[config.mk]
export PLATFORM = ihp-sg13g2
export DESIGN_NAME = conv_temperatura
export DESIGN_NICKNAME = d
export VERILOG_FILES = /design/src/rtl/conv_temperatura.sv
export SDC_FILE = /design/constraint.sdc
export NUM_CORES = 1
export LEC_CHECK = 0
export BUFFER_PORTS_ARGS = -buffer_cell sg13g2_buf_2
export CAP_MARGIN = 10
export CORE_MARGIN = 20
export CORE_UTILIZATION = 30
export CTS_CLUSTER_SIZE = 8
export DETAILED_ROUTE_END_ITERATION = 12
export GPL_TIMING_DRIVEN = 0
export PLACE_DENSITY_LB_ADDON = 0.25
export SLEW_MARGIN = 20
export SYNTH_ARGS = -nofsm -noshare
export SYNTH_HDL_FRONTEND = slang
export SYNTH_SLANG_ARGS = --single-unit
[constraint.sdc]
create_clock -name clk -period 2.3 [get_ports clk]
set_input_delay 0.115 -clock clk [delete_from_list [all_inputs] [get_ports clk]]
set_output_delay 0.115 -clock clk [all_outputs]
set_load 0.05 [all_outputs]
[src/rtl/conv_temperatura.sv]
// conv_temperatura: converts a raw temperature-sensor ADC code into Celsius and
// Fahrenheit integers for the 4-digit display stage. A shift-add multiply
// produces Celsius, then a restoring divide by 5 derives Fahrenheit from it.
// Handshake: a request is taken on any rising edge where dato_valid=1 and the
// FSM is IDLE; listo then pulses for one cycle when new numeroC/numeroF are
// visible. A request seen while busy is dropped and sets the sticky overrun flag.
module conv_temperatura #(
    parameter int ADC_W       = 12,
    parameter int SCALE_NUM   = 330,
    parameter int SCALE_SHIFT = 12,
    parameter int MAX_OUT     = 999
) (
    input  logic             clk,
    input  logic             reset,
    input  logic [ADC_W-1:0] dato_adc,
    input  logic             dato_valid,
    output logic [9:0]       numeroC,
    output logic [9:0]       numeroF,
    output logic             busy,
    output logic             listo,
    output logic             overrun,
    output logic [1:0]       fsm_state
);

    localparam int ACC_W = ADC_W + 16;

    typedef enum logic [1:0] {IDLE = 2'd0, MULT = 2'd1, DIVF = 2'd2, DONE = 2'd3} state_t;

    state_t           state, state_next;
    logic             busy_d, listo_d;
    logic [5:0]       cnt;
    logic [ADC_W-1:0] mplier;
    logic [ACC_W-1:0] addend;
    logic [ACC_W-1:0] acc;
    logic [13:0]      dividend;
    logic [13:0]      quot;
    logic [3:0]       rem;

    logic [ACC_W-1:0] c_raw;
    logic [9:0]       c_sat;
    logic [4:0]       rem_sh;
    logic             q_bit;
    logic [3:0]       rem_next;
    logic [13:0]      f_raw;
    logic [9:0]       f_sat;

    assign fsm_state = state;

    // Saturated Celsius from the finished product, and one restoring-division step.
    always_comb begin
        c_raw    = acc >> SCALE_SHIFT;
        c_sat    = (c_raw > ACC_W'(MAX_OUT)) ? 10'(MAX_OUT) : c_raw[9:0];
        rem_sh   = {rem, dividend[13]};
        q_bit    = (rem_sh >= 5'd5);
        rem_next = q_bit ? 4'(rem_sh - 5'd5) : rem_sh[3:0];
        f_raw    = quot + 14'd32;
        f_sat    = (f_raw > 14'(MAX_OUT)) ? 10'(MAX_OUT) : f_raw[9:0];
    end

    // Next-state logic. DIVF spends its first cycle (cnt==0) loading c*9, then
    // 14 cycles on quotient bits, so listo lands ADC_W+16 edges after acceptance.
    always_comb begin
        state_next = state;
        case (state)
            IDLE: if (dato_valid) state_next = MULT;
            MULT: if (cnt == 6'(ADC_W - 1)) state_next = DIVF;
            DIVF: if (cnt == 6'd14) state_next = DONE;
            DONE: state_next = IDLE;
            default: state_next = IDLE;
        endcase
    end

    // Next values of the registered status outputs.
    always_comb begin
        busy_d  = (state_next != IDLE);
        listo_d = (state == DONE);
    end

    // State register, datapath and output registers; reset discards any work in flight.
    always_ff @(posedge clk) begin
        if (!reset) begin
            state    <= IDLE;
            busy     <= 1'b0;
            listo    <= 1'b0;
            overrun  <= 1'b0;
            numeroC  <= '0;
            numeroF  <= '0;
            cnt      <= '0;
            mplier   <= '0;
            addend   <= '0;
            acc      <= '0;
            dividend <= '0;
            quot     <= '0;
            rem      <= '0;
        end else begin
            state <= state_next;
            busy  <= busy_d;
            listo <= listo_d;
            if (dato_valid && state != IDLE) overrun <= 1'b1;
            case (state)
                IDLE: begin
                    if (dato_valid) begin
                        mplier <= dato_adc;
                        addend <= ACC_W'(SCALE_NUM);
                        acc    <= '0;
                        cnt    <= '0;
                    end
                end
                MULT: begin
                    if (mplier[0]) acc <= acc + addend;
                    addend <= addend << 1;
                    mplier <= mplier >> 1;
                    cnt    <= (cnt == 6'(ADC_W - 1)) ? 6'd0 : cnt + 6'd1;
                end
                DIVF: begin
                    if (cnt == 6'd0) begin
                        dividend <= {4'd0, c_sat} * 14'd9;
                        rem      <= '0;
                        quot     <= '0;
                    end else begin
                        rem      <= rem_next;
                        dividend <= dividend << 1;
                        quot     <= {quot[12:0], q_bit};
                    end
                    cnt <= cnt + 6'd1;
                end
                DONE: begin
                    numeroC <= c_sat;
                    numeroF <= f_sat;
                end
                default: ;
            endcase
        end
    end

endmodule

==> results.txt, run 1 <==
The run finished, with violations left. The checks that failed: max-fanout violations. The worst setup slack after placement is 97.6 ps. The overflow left after global routing is 0. The overall die area came out at 0.0653 sq mm. TritonCTS built the clock tree.

Routability-driven placement finished with a final weighted congestion of 0.482. The wire length of the first global-routing pass is 51.4 mm. STA classifies the critical path endpoint as a flop.

The die span in x is between 200 and 300 microns. The die is 256 microns tall. Setup repair after global routing left no endpoint under its margin.

The number of library cell types mapped by synthesis came out at 35. Derived from the worst setup path, the maximum achievable clock frequency is 0.461 GHz. In the synthesized netlist the dominant register cell turns out to be dfrbpq_1.

The share of the clock period used by the worst path came out at 0.943. The clock net in this run drives a total of about 130 sinks. The via count of the first global-routing pass came out at 7,484. The cell sitting at the root of the clock tree is a buf_8.

The min-delay analysis places its worst path in the category in2reg. In the final layout, the share of cells above drive strength 1 is 0.0970. The setup TNS is 0 ps. The total track usage came out at 0.0692. The remaining antenna violation count is 0. The sum of routed wire length over all layers came out at 34.0 mm.

The number of warning messages in the yosys log is 1. The layout net count came out at 1,264. The startpoint class of the critical path is a flop.

For this block, the via count after detailed routing is 7,366. The worst IR drop on VDD is 6.53 mV. In the routed design, unresolved DRC markers number 0.

Synthesis produced about 960 cells. The transition at the pin with the smallest max-transition slack came out at 375 ps. Power spread over the standard cell area amounts to roughly 360 mW/mm^2.

The clock insertion delay at the later pin of the skew report came out at around 380 ps. The number of primary I/O pins is 40. Across the placement rows, the number of tap cells is 0. The core region is 0.0455 sq mm. The mean instance size in the synthesized netlist came out at 14.6 sq um. The total of flip-flops plus latches after synthesis is ~130. The sequential fraction of the synthesis area came out at 0.453. The standby leakage power is between 1.5 and 2 uW. The clock period minus worst slack came out at 2170 ps.

The area growth from synthesis to layout is 24.8%. The hold violation count in the final report came out at 0. STA puts the critical path data required time at 2560 ps. The endpoint arrival time on the critical path is 2430 ps. Measured against its own limit, the worst slew margin works out to 0.850. For this configuration, the core starts out at a cell density of 0.306. In the routed layout, each cell is associated on average with a via count of 5.90. The detailed placer's ending HPWL is 26.5 mm. The setup-violating endpoint count in the final report came out at 0. By startpoint and endpoint, the worst setup path is classified as reg2reg. The maximum level of the CTS H-tree is 5. The max-slew violation total from the final report was 0. The maximum fanout along the worst path is 6.

The mean routed wirelength per cell came out at 27.2 microns. The number of iterations in the first detailed-routing pass came out at 5. Once routing completed, OpenROAD measured the worst setup slack at 130 ps.

The floorplan row count is 56. The max-fanout violation count came to 1. The number of antenna violations at the first check in global routing came out at 0. The maximum clock insertion buffer count is 3. The largest net degree at the start of global routing is 17. The setup skew after layout is 14.8 ps. The number of antenna diodes is 0. The mapped cell area came out at around 0.014 sq mm.

Across the run, the number of max-cap violations was 0. The clock buffer count from CTS is 49. The count of input and output buffers came out at 39. The clock-pin transition on the worst setup and hold timing paths came out at about 30 ps.

The starting DRC count in detailed routing is 391.
==> cells in the final DEF, fill, tap and decap left out, drive strengths merged, types with 15 or more instances in the layout <==
cell type	n
nand3	35
and2	20
a221oi	15
inv	34
dfrbpq	129
a22oi	42
or2	16
a21o	18
buf	247
xnor2	30
tiehi	129
nor2	129
nor3	38
a21oi	113
nand2	75
o21ai	77
==> cell usage after synthesis (2+ instances only) <==
cell type	instances	area, sq um
dfrbpq_1	129	6320
mux2_1	2	36.3
a221oi_1	15	218
nor3_1	37	336
buf_2	14	127
nand4_1	10	109
or2_1	14	127
nor4_1	13	142
xor2_1	14	203
and2_1	20	181
nor2b_1	9	81.6
nand2b_1	13	118
nor2_1	129	936
nand2_1	75	544
a22oi_1	42	456
inv_1	32	174
nand3_1	35	318
or2_2	2	21.8
o21ai_1	77	699
buf_1	72	523
a21o_1	18	229
a21oi_1	112	1020
or3_1	5	63.5
and4_1	6	87.1
buf_8	5	118
buf_4	4	58.1
xnor2_1	30	435
nand3b_1	8	102
and3_1	7	88.9
==> registers in the layout, summed over array words and instances, names as in the netlist <==
register,count
cnt,6
addend,27
numeroC,10
dividend,14
numeroF,10
acc,27
mplier,12
quot,14
rem,4
overrun,1
listo,1
fsm_state,2
busy,1
==> kinds of logic (layout without fill, tap and decap cells) <==
family                    Yosys count  in the layout  share of synthesized area
AOI/OAI and AO/OA                 265            265                      0.189
xor gates and xnor gates           44             44                     0.0458
buffers and inverters             128            293                     0.0722
DFF                               129            129                      0.453
muxes                               2              2                    0.00260
other                               1            129                   0.000520
and+or+nand+nor                   386            386                      0.237
==> final timing paths <==
check,start,to,slack [ps],depth (start not counted)
worst min register to register,numeroC[3],numeroC[3],300,2
worst min-delay path,dato_adc[10],mplier[10],80,4
worst max register to register,addend[1],acc[27],130,14
worst max-delay path,addend[1],acc[27],130,14
==> per-stage QoR <==
stage / cell area (sq um) / utilization / hold WS, ps / power (uW) / cells
floorplan: 14900 / - / 229 / 3270 / 1083
global placement: 15200 / 0.335 / 283 / 3350 / 1122
detailed placement: 15700 / 0.344 / 291 / 3380 / 1182
CTS: 17400 / 0.382 / 56.7 / 6310 / 1244
global route: 17400 / 0.383 / 82.6 / 6460 / 1248
finish: 17400 / 0.383 / 80.3 / 6280 / 1248
==> repair_timing <==
action                                 CTS  global route
setup buffers                            0             4
endpoints found under the hold margin   13             0
resized for setup                        0             3
hold buffers                            12             0
setup endpoints to repair                0             8
==> metal layers <==
layer / global-route usage / vias up / wire [microns]
Metal5: 0 / - / 0
Metal4: 0.00227 / 0 / 874
Metal3: 0.116 / 120 / 15700
Metal2: 0.163 / 3381 / 17400
Metal1: - / 3865 / -
==> power by group <==
group          internal, uW  total [uW]  switching (uW)
sequential             3070        3090            11.0
combinational          88.2         286             198
clock                  2060        2900             843
==> critical path, stage by stage (launching register included) <==
cell and delay [ps]:
dfrbpq_1 180, buf_8 80, a22oi_1 80, or2_1 130, a221oi_1 170, buf_4 150, o21ai_1 150, a21o_1 170
and4_1 150, a21oi_2 110, a21oi_1 60, nor3_2 150, mux2_1 210, or4_1 200, nand3_1 40
==> cell type report <==
| cell class | instances | area [sq um] |
|---|---|---|
| inverters | 33 | 183 |
| plain buffers | 95 | 826 |
| multi-input cells | 697 | 6620 |
| clock inverters | 1 | 5.44 |
| tie cells | 129 | 936 |
| clock buffers | 49 | 1500 |
| fillers | 2947 | 28100 |
| flip-flops and latches | 129 | 6320 |
| repair buffers | 115 | 1030 |
No activity file was read; power rests on OpenSTA's default activity.
==> run 2, diff against run 1 <==
--- a/config.mk
+++ b/config.mk
@@ -8,11 +8,12 @@
 export BUFFER_PORTS_ARGS = -buffer_cell sg13g2_buf_2
 export CAP_MARGIN = 10
 export CORE_MARGIN = 20
-export CORE_UTILIZATION = 30
+export CORE_UTILIZATION = 25
 export CTS_CLUSTER_SIZE = 8
 export DETAILED_ROUTE_END_ITERATION = 12
 export GPL_TIMING_DRIVEN = 0
 export PLACE_DENSITY_LB_ADDON = 0.25
+export RECOVER_POWER = 100
 export SLEW_MARGIN = 20
 export SYNTH_ARGS = -nofsm -noshare
 export SYNTH_HDL_FRONTEND = slang
==> results.txt, run 2 (same netlist as run 1, synthesis figures left out) <==
The largest net degree at the start of global routing came out at 17 (unchanged). The setup skew after layout came out at 5.72 ps (-9.06 ps). The setup slack after layout is 138 ps (+8.05 ps). The run finished, with violations left. The starting DRC count in detailed routing is 335 (-14%).

The max-fanout violation count is 1 (unchanged). The checks that failed: max-fanout violations. The maximum fanout along the worst path is 6 (unchanged). The die outline height came out at 276 microns (+8.1%). The endpoint arrival time on the critical path was 2410 ps (-20 ps). The post-detailed-route via-to-cell ratio is 5.88 (-0.37%). The die span in x is 276 microns (+8.1%). The standby leakage power came to 2.39 uW (+30%). The worst setup path is launched from a flop. The total track usage is 0.0617 (-0.00748). The remaining antenna violation count came out at 0 (unchanged). The core box area is 0.0543 sq mm (+19%). The areal power density over the cells came out at 363 mW/mm^2 (+0.74%).

The ratio of cells with drive above 1 in the final layout came out at 0.0746 (-0.0223). The clock-pin transition on the worst setup and hold timing paths is 30 ps (about the same). The mean routed wirelength per cell was 28.4 microns (+4.3%).

The number of DRC violations after detailed routing is 0 (unchanged). The maximum level of the CTS H-tree came out at 5 (unchanged). The total via count in the routed design came out at 7,327 (-0.53%). The max-slew violation total from the final report came out at 0 (unchanged). TritonCTS built the clock tree. The wire length of the first global-routing pass came out at 54.0 mm (+5.0%). The clock period minus worst slack was 2160 ps (-8.05 ps). The area growth from synthesis to layout is 24.3%. In this run the critical register-to-register path is launched from addend[1]. The worst IR drop on VDD is 8.94 mV (+37%). The floorplan row count was 61 (+8.9%). The clock buffer count from CTS came out at 49 (unchanged). The transition at the pin with the smallest max-transition slack was 380 ps (+4.33 ps). Setup repair after global routing could not meet its margin everywhere.

The maximum clock insertion buffer count is 3 (unchanged). The total number of tap cells came to 0 (unchanged). The count of maximum capacitance violations was 0 (unchanged). The via count of the first global-routing pass came out at 7,646 (+2.2%). The clock insertion delay at the later pin of the skew report came out at 370 ps (about the same). The worst min-delay path category is in2reg.

The share of the clock period used by the worst path was 0.940 (-0.00350). The number of antenna diodes came out at 0 (unchanged). The destination of the worst hold path is mplier[7]. The number of cells on the worst reg-to-reg path came out at 14 (unchanged).

The layout net count is 1,262 (-0.16%). The worst hold path begins at dato_adc[7]. The number of iterations in the first detailed-routing pass came to 4 (-1). The setup-violating endpoint count in the final report is 0 (unchanged). The hold violation count in the final report is 0 (unchanged). The number of primary I/O pins was 40 (unchanged). The relative slew slack came out at 0.849 (-0.00173).

The most common cell after layout, fill and taps aside is buf_1. The top cell types in the final layout, fill and taps aside, are buf_1, nor2_1, dfrbpq_1, tiehi, a21oi_1. The endpoint identified for the worst register-to-register timing path is acc[27].

The fill cell total of the finished layout came out at 3,640 (+24%). In the final layout, the registers with the most flip-flops are acc x27, addend x27. The worst hold slack across all endpoints is 22.3 ps (-58.0 ps). The overall die area came out at 0.0763 sq mm (+17%). The worst setup slack for register-to-register paths is 140 ps (about the same). The effective utilization at floorplan is 0.257 (-0.0498). The nature of the critical path endpoint is a flop. The data required time at the worst endpoint came out at 2550 ps (about the same). The root buffer cell chosen for the clock tree is buf_8. The count of clock tree sinks was 129 (unchanged).

The top achievable clock speed came to 0.463 GHz (+0.37%). The final weighted congestion of routability-driven global placement came out at 0.474 (-1.6%). The worst setup slack after placement came out at 85.2 ps (-12.4 ps). The count of input and output buffers is 39 (unchanged).

The overflow left after global routing is 0 (unchanged). The number of antenna violations at the first check in global routing is 0 (unchanged). The critical path class is reg2reg. The detailed placer's ending HPWL was 27.5 mm (+3.8%). The sum of routed wire length over all layers was 35.4 mm (+4.2%).

The instance count along the most critical hold path came to 5 (+1).
run 2: changes by cell type in the layout (fill, tap and decap cells not counted), sizes merged:
cell	change
buf	-1
dlygate4sd3	-1
run 2: layer usage:
metal   global-route usage  wire, microns  share of wire
Metal5                   0              0              0
Metal4            0.000112            782          0.022
Metal3               0.104          16400           0.46
Metal2               0.147          18200           0.52
run 2: cell type report:
type,count,area [sq um],area share
timing repair buffer,113,945,0.0545
multi-input combinational,697,6620,0.382
clock inverter,1,5.44,0.000314
tie,129,936,0.0540
inverter,33,181,0.0105
sequential,129,6320,0.364
buffer,95,826,0.0476
clock buffer,49,1500,0.0867
run 2: worst max-delay path by stage:
stage,to,cells after the start,slack (ps),from
after floorplan,acc[27],14,440,addend[1]
after global placement,acc[27],13,70,addend[1]
after detailed placement,acc[27],12,90,addend[5]
after CTS,acc[27],12,60,addend[5]
after global routing,dividend[10],14,-20,acc[17]
final,acc[27],14,140,addend[1]
run 2: report_power, final:
| part | switching, uW | internal, uW |
|---|---|---|
| registers | 10.8 | 3070 |
| logic | 201 | 86.0 |
| clock network | 861 | 2060 |
| total | 1070 | 5220 |
run 2: repair_timing:
action	in CTS	in global routing
resized for setup	0	4
hold buffers	11	0
endpoints found under the hold margin	12	0
endpoints found under the setup margin	0	9
setup buffers	0	3
run 2: metrics by stage:
| stage | utilization | instance area (sq um) | cells | power (uW) | setup TNS, ps |
|---|---|---|---|---|---|
| 2_1_floorplan | - | 14900 | 1083 | 3270 | 0 |
| 3_3_place_gp | 0.280 | 15200 | 1122 | 3360 | 0 |
| 3_5_place_dp | 0.288 | 15700 | 1182 | 3380 | 0 |
| 4_1_cts | 0.319 | 17400 | 1243 | 6330 | 0 |
| 5_1_grt | 0.319 | 17300 | 1246 | 6480 | -31.0 |
| 6_report | 0.319 | 17300 | 1246 | 6300 | 0 |
run 2: worst max-delay path: stages (launching register included):
cell      delay (ps)
dfrbpq_1         180
buf_8             80
a22oi_1           80
or2_1            130
a221oi_1         160
buf_4            150
o21ai_1          150
a21o_1           170
and4_1           150
a21oi_2          120
a21oi_1           70
nor3_2           170
mux2_1           210
or4_1            200
nand3_1           40
==> run 3, diff against run 2 <==
--- a/config.mk
+++ b/config.mk
@@ -7,7 +7,6 @@
 export LEC_CHECK = 0
 export BUFFER_PORTS_ARGS = -buffer_cell sg13g2_buf_2
 export CAP_MARGIN = 10
-export CORE_MARGIN = 20
 export CORE_UTILIZATION = 25
 export CTS_CLUSTER_SIZE = 8
 export DETAILED_ROUTE_END_ITERATION = 12
==> results.txt, run 3 (same netlist as run 1, synthesis figures left out) <==
The worst setup slack for register-to-register paths is 140 ps (about the same). The maximum level of the CTS H-tree is 5 (unchanged). The max-slew violation total from the final report is 0 (unchanged). The areal power density over the cells is 361 mW/mm^2 (-0.42%). The wire length of the first global-routing pass was 52.4 mm (-2.9%). The max-fanout violation count came out at 1 (unchanged). The clock buffer count from CTS came to 49 (unchanged).

The detailed placer's ending HPWL came out at 27.0 mm (-1.8%). The checks that failed: max-fanout violations. The via count of the first global-routing pass is 7,548 (-1.3%). The critical path ends at acc[26]. The top achievable clock speed came out at 0.463 GHz (about the same). The count of maximum capacitance violations is 0 (unchanged).

The relative slew slack came to 0.847 (-0.00139). The worst setup path is captured at a flop. The endpoint arrival time on the critical path is 2410 ps (about the same). The number of antenna diodes is 0 (unchanged). The critical path goes through buf_8, a22oi_1, or2_1, a221oi_1, buf_4, o21ai_1, a21o_1, nand4_1, buf_4, a221oi_1, nor3_2, buf_1, o21ai_1, a21o_1, nand3_1. Setup repair after global routing could not meet its margin everywhere. The worst IR drop on VDD is 6.64 mV (-26%). The overflow left after global routing came out at 0 (unchanged).

The critical path class is reg2reg. The final weighted congestion of routability-driven global placement is 0.467 (-1.5%). The standby leakage power is 2.43 uW (+1.7%). The slowest stage of the critical path belongs to the cell o21ai_1.

In this run the critical register-to-register path is launched from addend[1]. The maximum clock insertion buffer count came out at 3 (unchanged). The total via count in the routed design came out at 7,298 (-0.40%). The die span in x is 271 microns (-1.8%).

The delay contributed by the slowest stage of the critical path came out at 240 ps (+30 ps). The count of clock tree sinks came out at 129 (unchanged). The core box area came out at 0.0552 sq mm (+1.6%). The mean routed wirelength per cell came out at 27.7 microns (-2.5%). The total track usage is 0.0628 (+0.00107). In this design, the largest share of critical-path delay is due to compound AO/OA/AOI/OAI gates. The starting DRC count in detailed routing was 309 (-7.8%). The sum of routed wire length over all layers came to 34.6 mm (-2.2%). From synthesis to final layout, the design area changed by 24.8%. The count of input and output buffers came out at 39 (unchanged). The number of cells in the finished layout apart from fillers is 1,250 (+0.32%).

The TritonCTS clock tree is built. The number of cells on the worst reg-to-reg path was 15 (+1). The startpoint class of the critical path is a flop. The critical path depth is 15 (+1). In the final layout, the registers with the most flip-flops are acc x27, addend x27. The fill cell total of the finished layout is 3,728 (+2.4%). The setup-violating endpoint count in the final report came out at 0 (unchanged). The overall die area came out at 0.0736 sq mm (-3.6%). The number of antenna violations at the first check in global routing is 0 (unchanged).

The floorplan row count came out at 62 (+1.6%). The share of the clock period used by the worst path is 0.939 (about the same). The clock insertion delay at the later pin of the skew report is 370 ps (about the same). The die outline height is 271 microns (-1.8%). The post-detailed-route via-to-cell ratio came out at 5.84 (-0.71%). The transition at the pin with the smallest max-transition slack came out at 383 ps (+3.49 ps). The instance count along the most critical hold path is 4 (-1). The clock period minus worst slack came out at 2160 ps (-1.25 ps). The number of primary I/O pins came out at 40 (unchanged). The largest net degree at the start of global routing is 17 (unchanged).

The setup skew after layout is 5.41 ps (-0.306 ps). The layout net count came out at 1,266 (+0.32%). The total placed cells including tap cells is 1,182 (unchanged). The most common cell after layout, fill and taps aside is buf_1. The min-delay analysis places its worst path in the category in2reg. The clock-pin transition on the worst setup and hold timing paths came out at 30 ps (about the same). The number of iterations in the first detailed-routing pass came out at 4 (unchanged).

The setup TNS came out at 0 ps (unchanged). The buffering stage count on the worst path with inverters included came to 4 (+2). The ratio of cells with drive above 1 in the final layout came out at 0.0776 (+0.00296).

The number of DRC violations after detailed routing is 0 (unchanged). The effective utilization at floorplan is 0.253 (-0.00414). The flow ran to the end, but the final reports show violations. The worst reg2reg path endpoint is acc[26]. In the layout the commonest cells are buf_1, nor2_1, dfrbpq_1, tiehi, a21oi_1.

The total number of tap cells came to 0 (unchanged). The data required time at the worst endpoint is 2550 ps (about the same). The beginning of the critical path is addend[1]. The CTS root buffer is buf_8. The maximum fanout along the worst path came out at 6 (unchanged).

The remaining antenna violation count came to 0 (unchanged). The hold violation count in the final report came to 0 (unchanged).
[run 3: cell count changes in the layout (fill, tap and decap cells not counted)]
cell	before	now
buf_1	160	162
a21oi_1	112	111
a21oi_2	1	2
buf_4	4	5
dlygate4sd3_1	11	12
inv_1	33	32
inv_2	1	2
nor4_1	13	12
nor4_2	1	2
[run 3: timing repair]
item / in CTS / in global routing
endpoints found under the setup margin: 0 / 9
setup buffers: 0 / 6
endpoints found under the hold margin: 13 / 0
gates resized for setup: 0 / 7
hold buffers: 12 / 0
[run 3: layout make-up]
type                    count  area, sq um  share of cell area
clock buffers              49         1500              0.0864
inverters                  33          183              0.0105
repair buffers            117          991              0.0569
multi-input cells         697         6640               0.381
flip-flops and latches    129         6320               0.363
tie cells                 129          936              0.0538
plain buffers              95          826              0.0474
clock inverters             1         5.44            0.000313
[run 3: routing by layer]
metal / wire, microns / track usage / part of all wire / up-vias
Metal5: 4 / 0 / 0.00012 / -
Metal4: 936 / 0.00333 / 0.027 / 4
Metal3: 16200 / 0.106 / 0.47 / 99
Metal2: 17500 / 0.145 / 0.50 / 3330
Metal1: - / - / - / 3865
[run 3: metrics by stage]
stage	worst slack (ps)	utilization	hold WS, ps	instance area (sq um)	power [uW]
4_1_cts	23.4	0.315	81.8	17400	6330
3_5_place_dp	54.4	0.284	284	15700	3390
3_3_place_gp	40.1	0.276	281	15200	3360
2_1_floorplan	444	-	229	14900	3270
5_1_grt	-15.0	0.315	101	17400	6480
6_report	140	0.315	72.8	17400	6290
[run 3: report_power, final]
group,switching (uW),internal (uW)
logic,199,87.1
registers,11.0,3070
clock network,858,2060
total,1070,5220
[run 3: worst min-delay path by stage]
stage	start	endpoint	slack (ps)
2_1_floorplan	dato_adc[11]	mplier[11]	230
3_5_place_dp	dividend[1]	dividend[1]	280
5_1_grt	dato_adc[10]	mplier[10]	100
4_1_cts	dato_adc[10]	mplier[10]	80
6_report	reset	quot[6]	70
3_3_place_gp	dividend[1]	dividend[1]	280
[run 3: worst register-to-register path, stage by stage (launching register included)]
cell      delay (ps)
dfrbpq_1         180
buf_8             80
a22oi_1          100
or2_1            110
a221oi_1          80
buf_4            110
o21ai_1          240
a21o_1           200
nand4_1          140
buf_4            120
a221oi_1         170
nor3_2           100
buf_1             80
o21ai_1          140
a21o_1           120
nand3_1           70
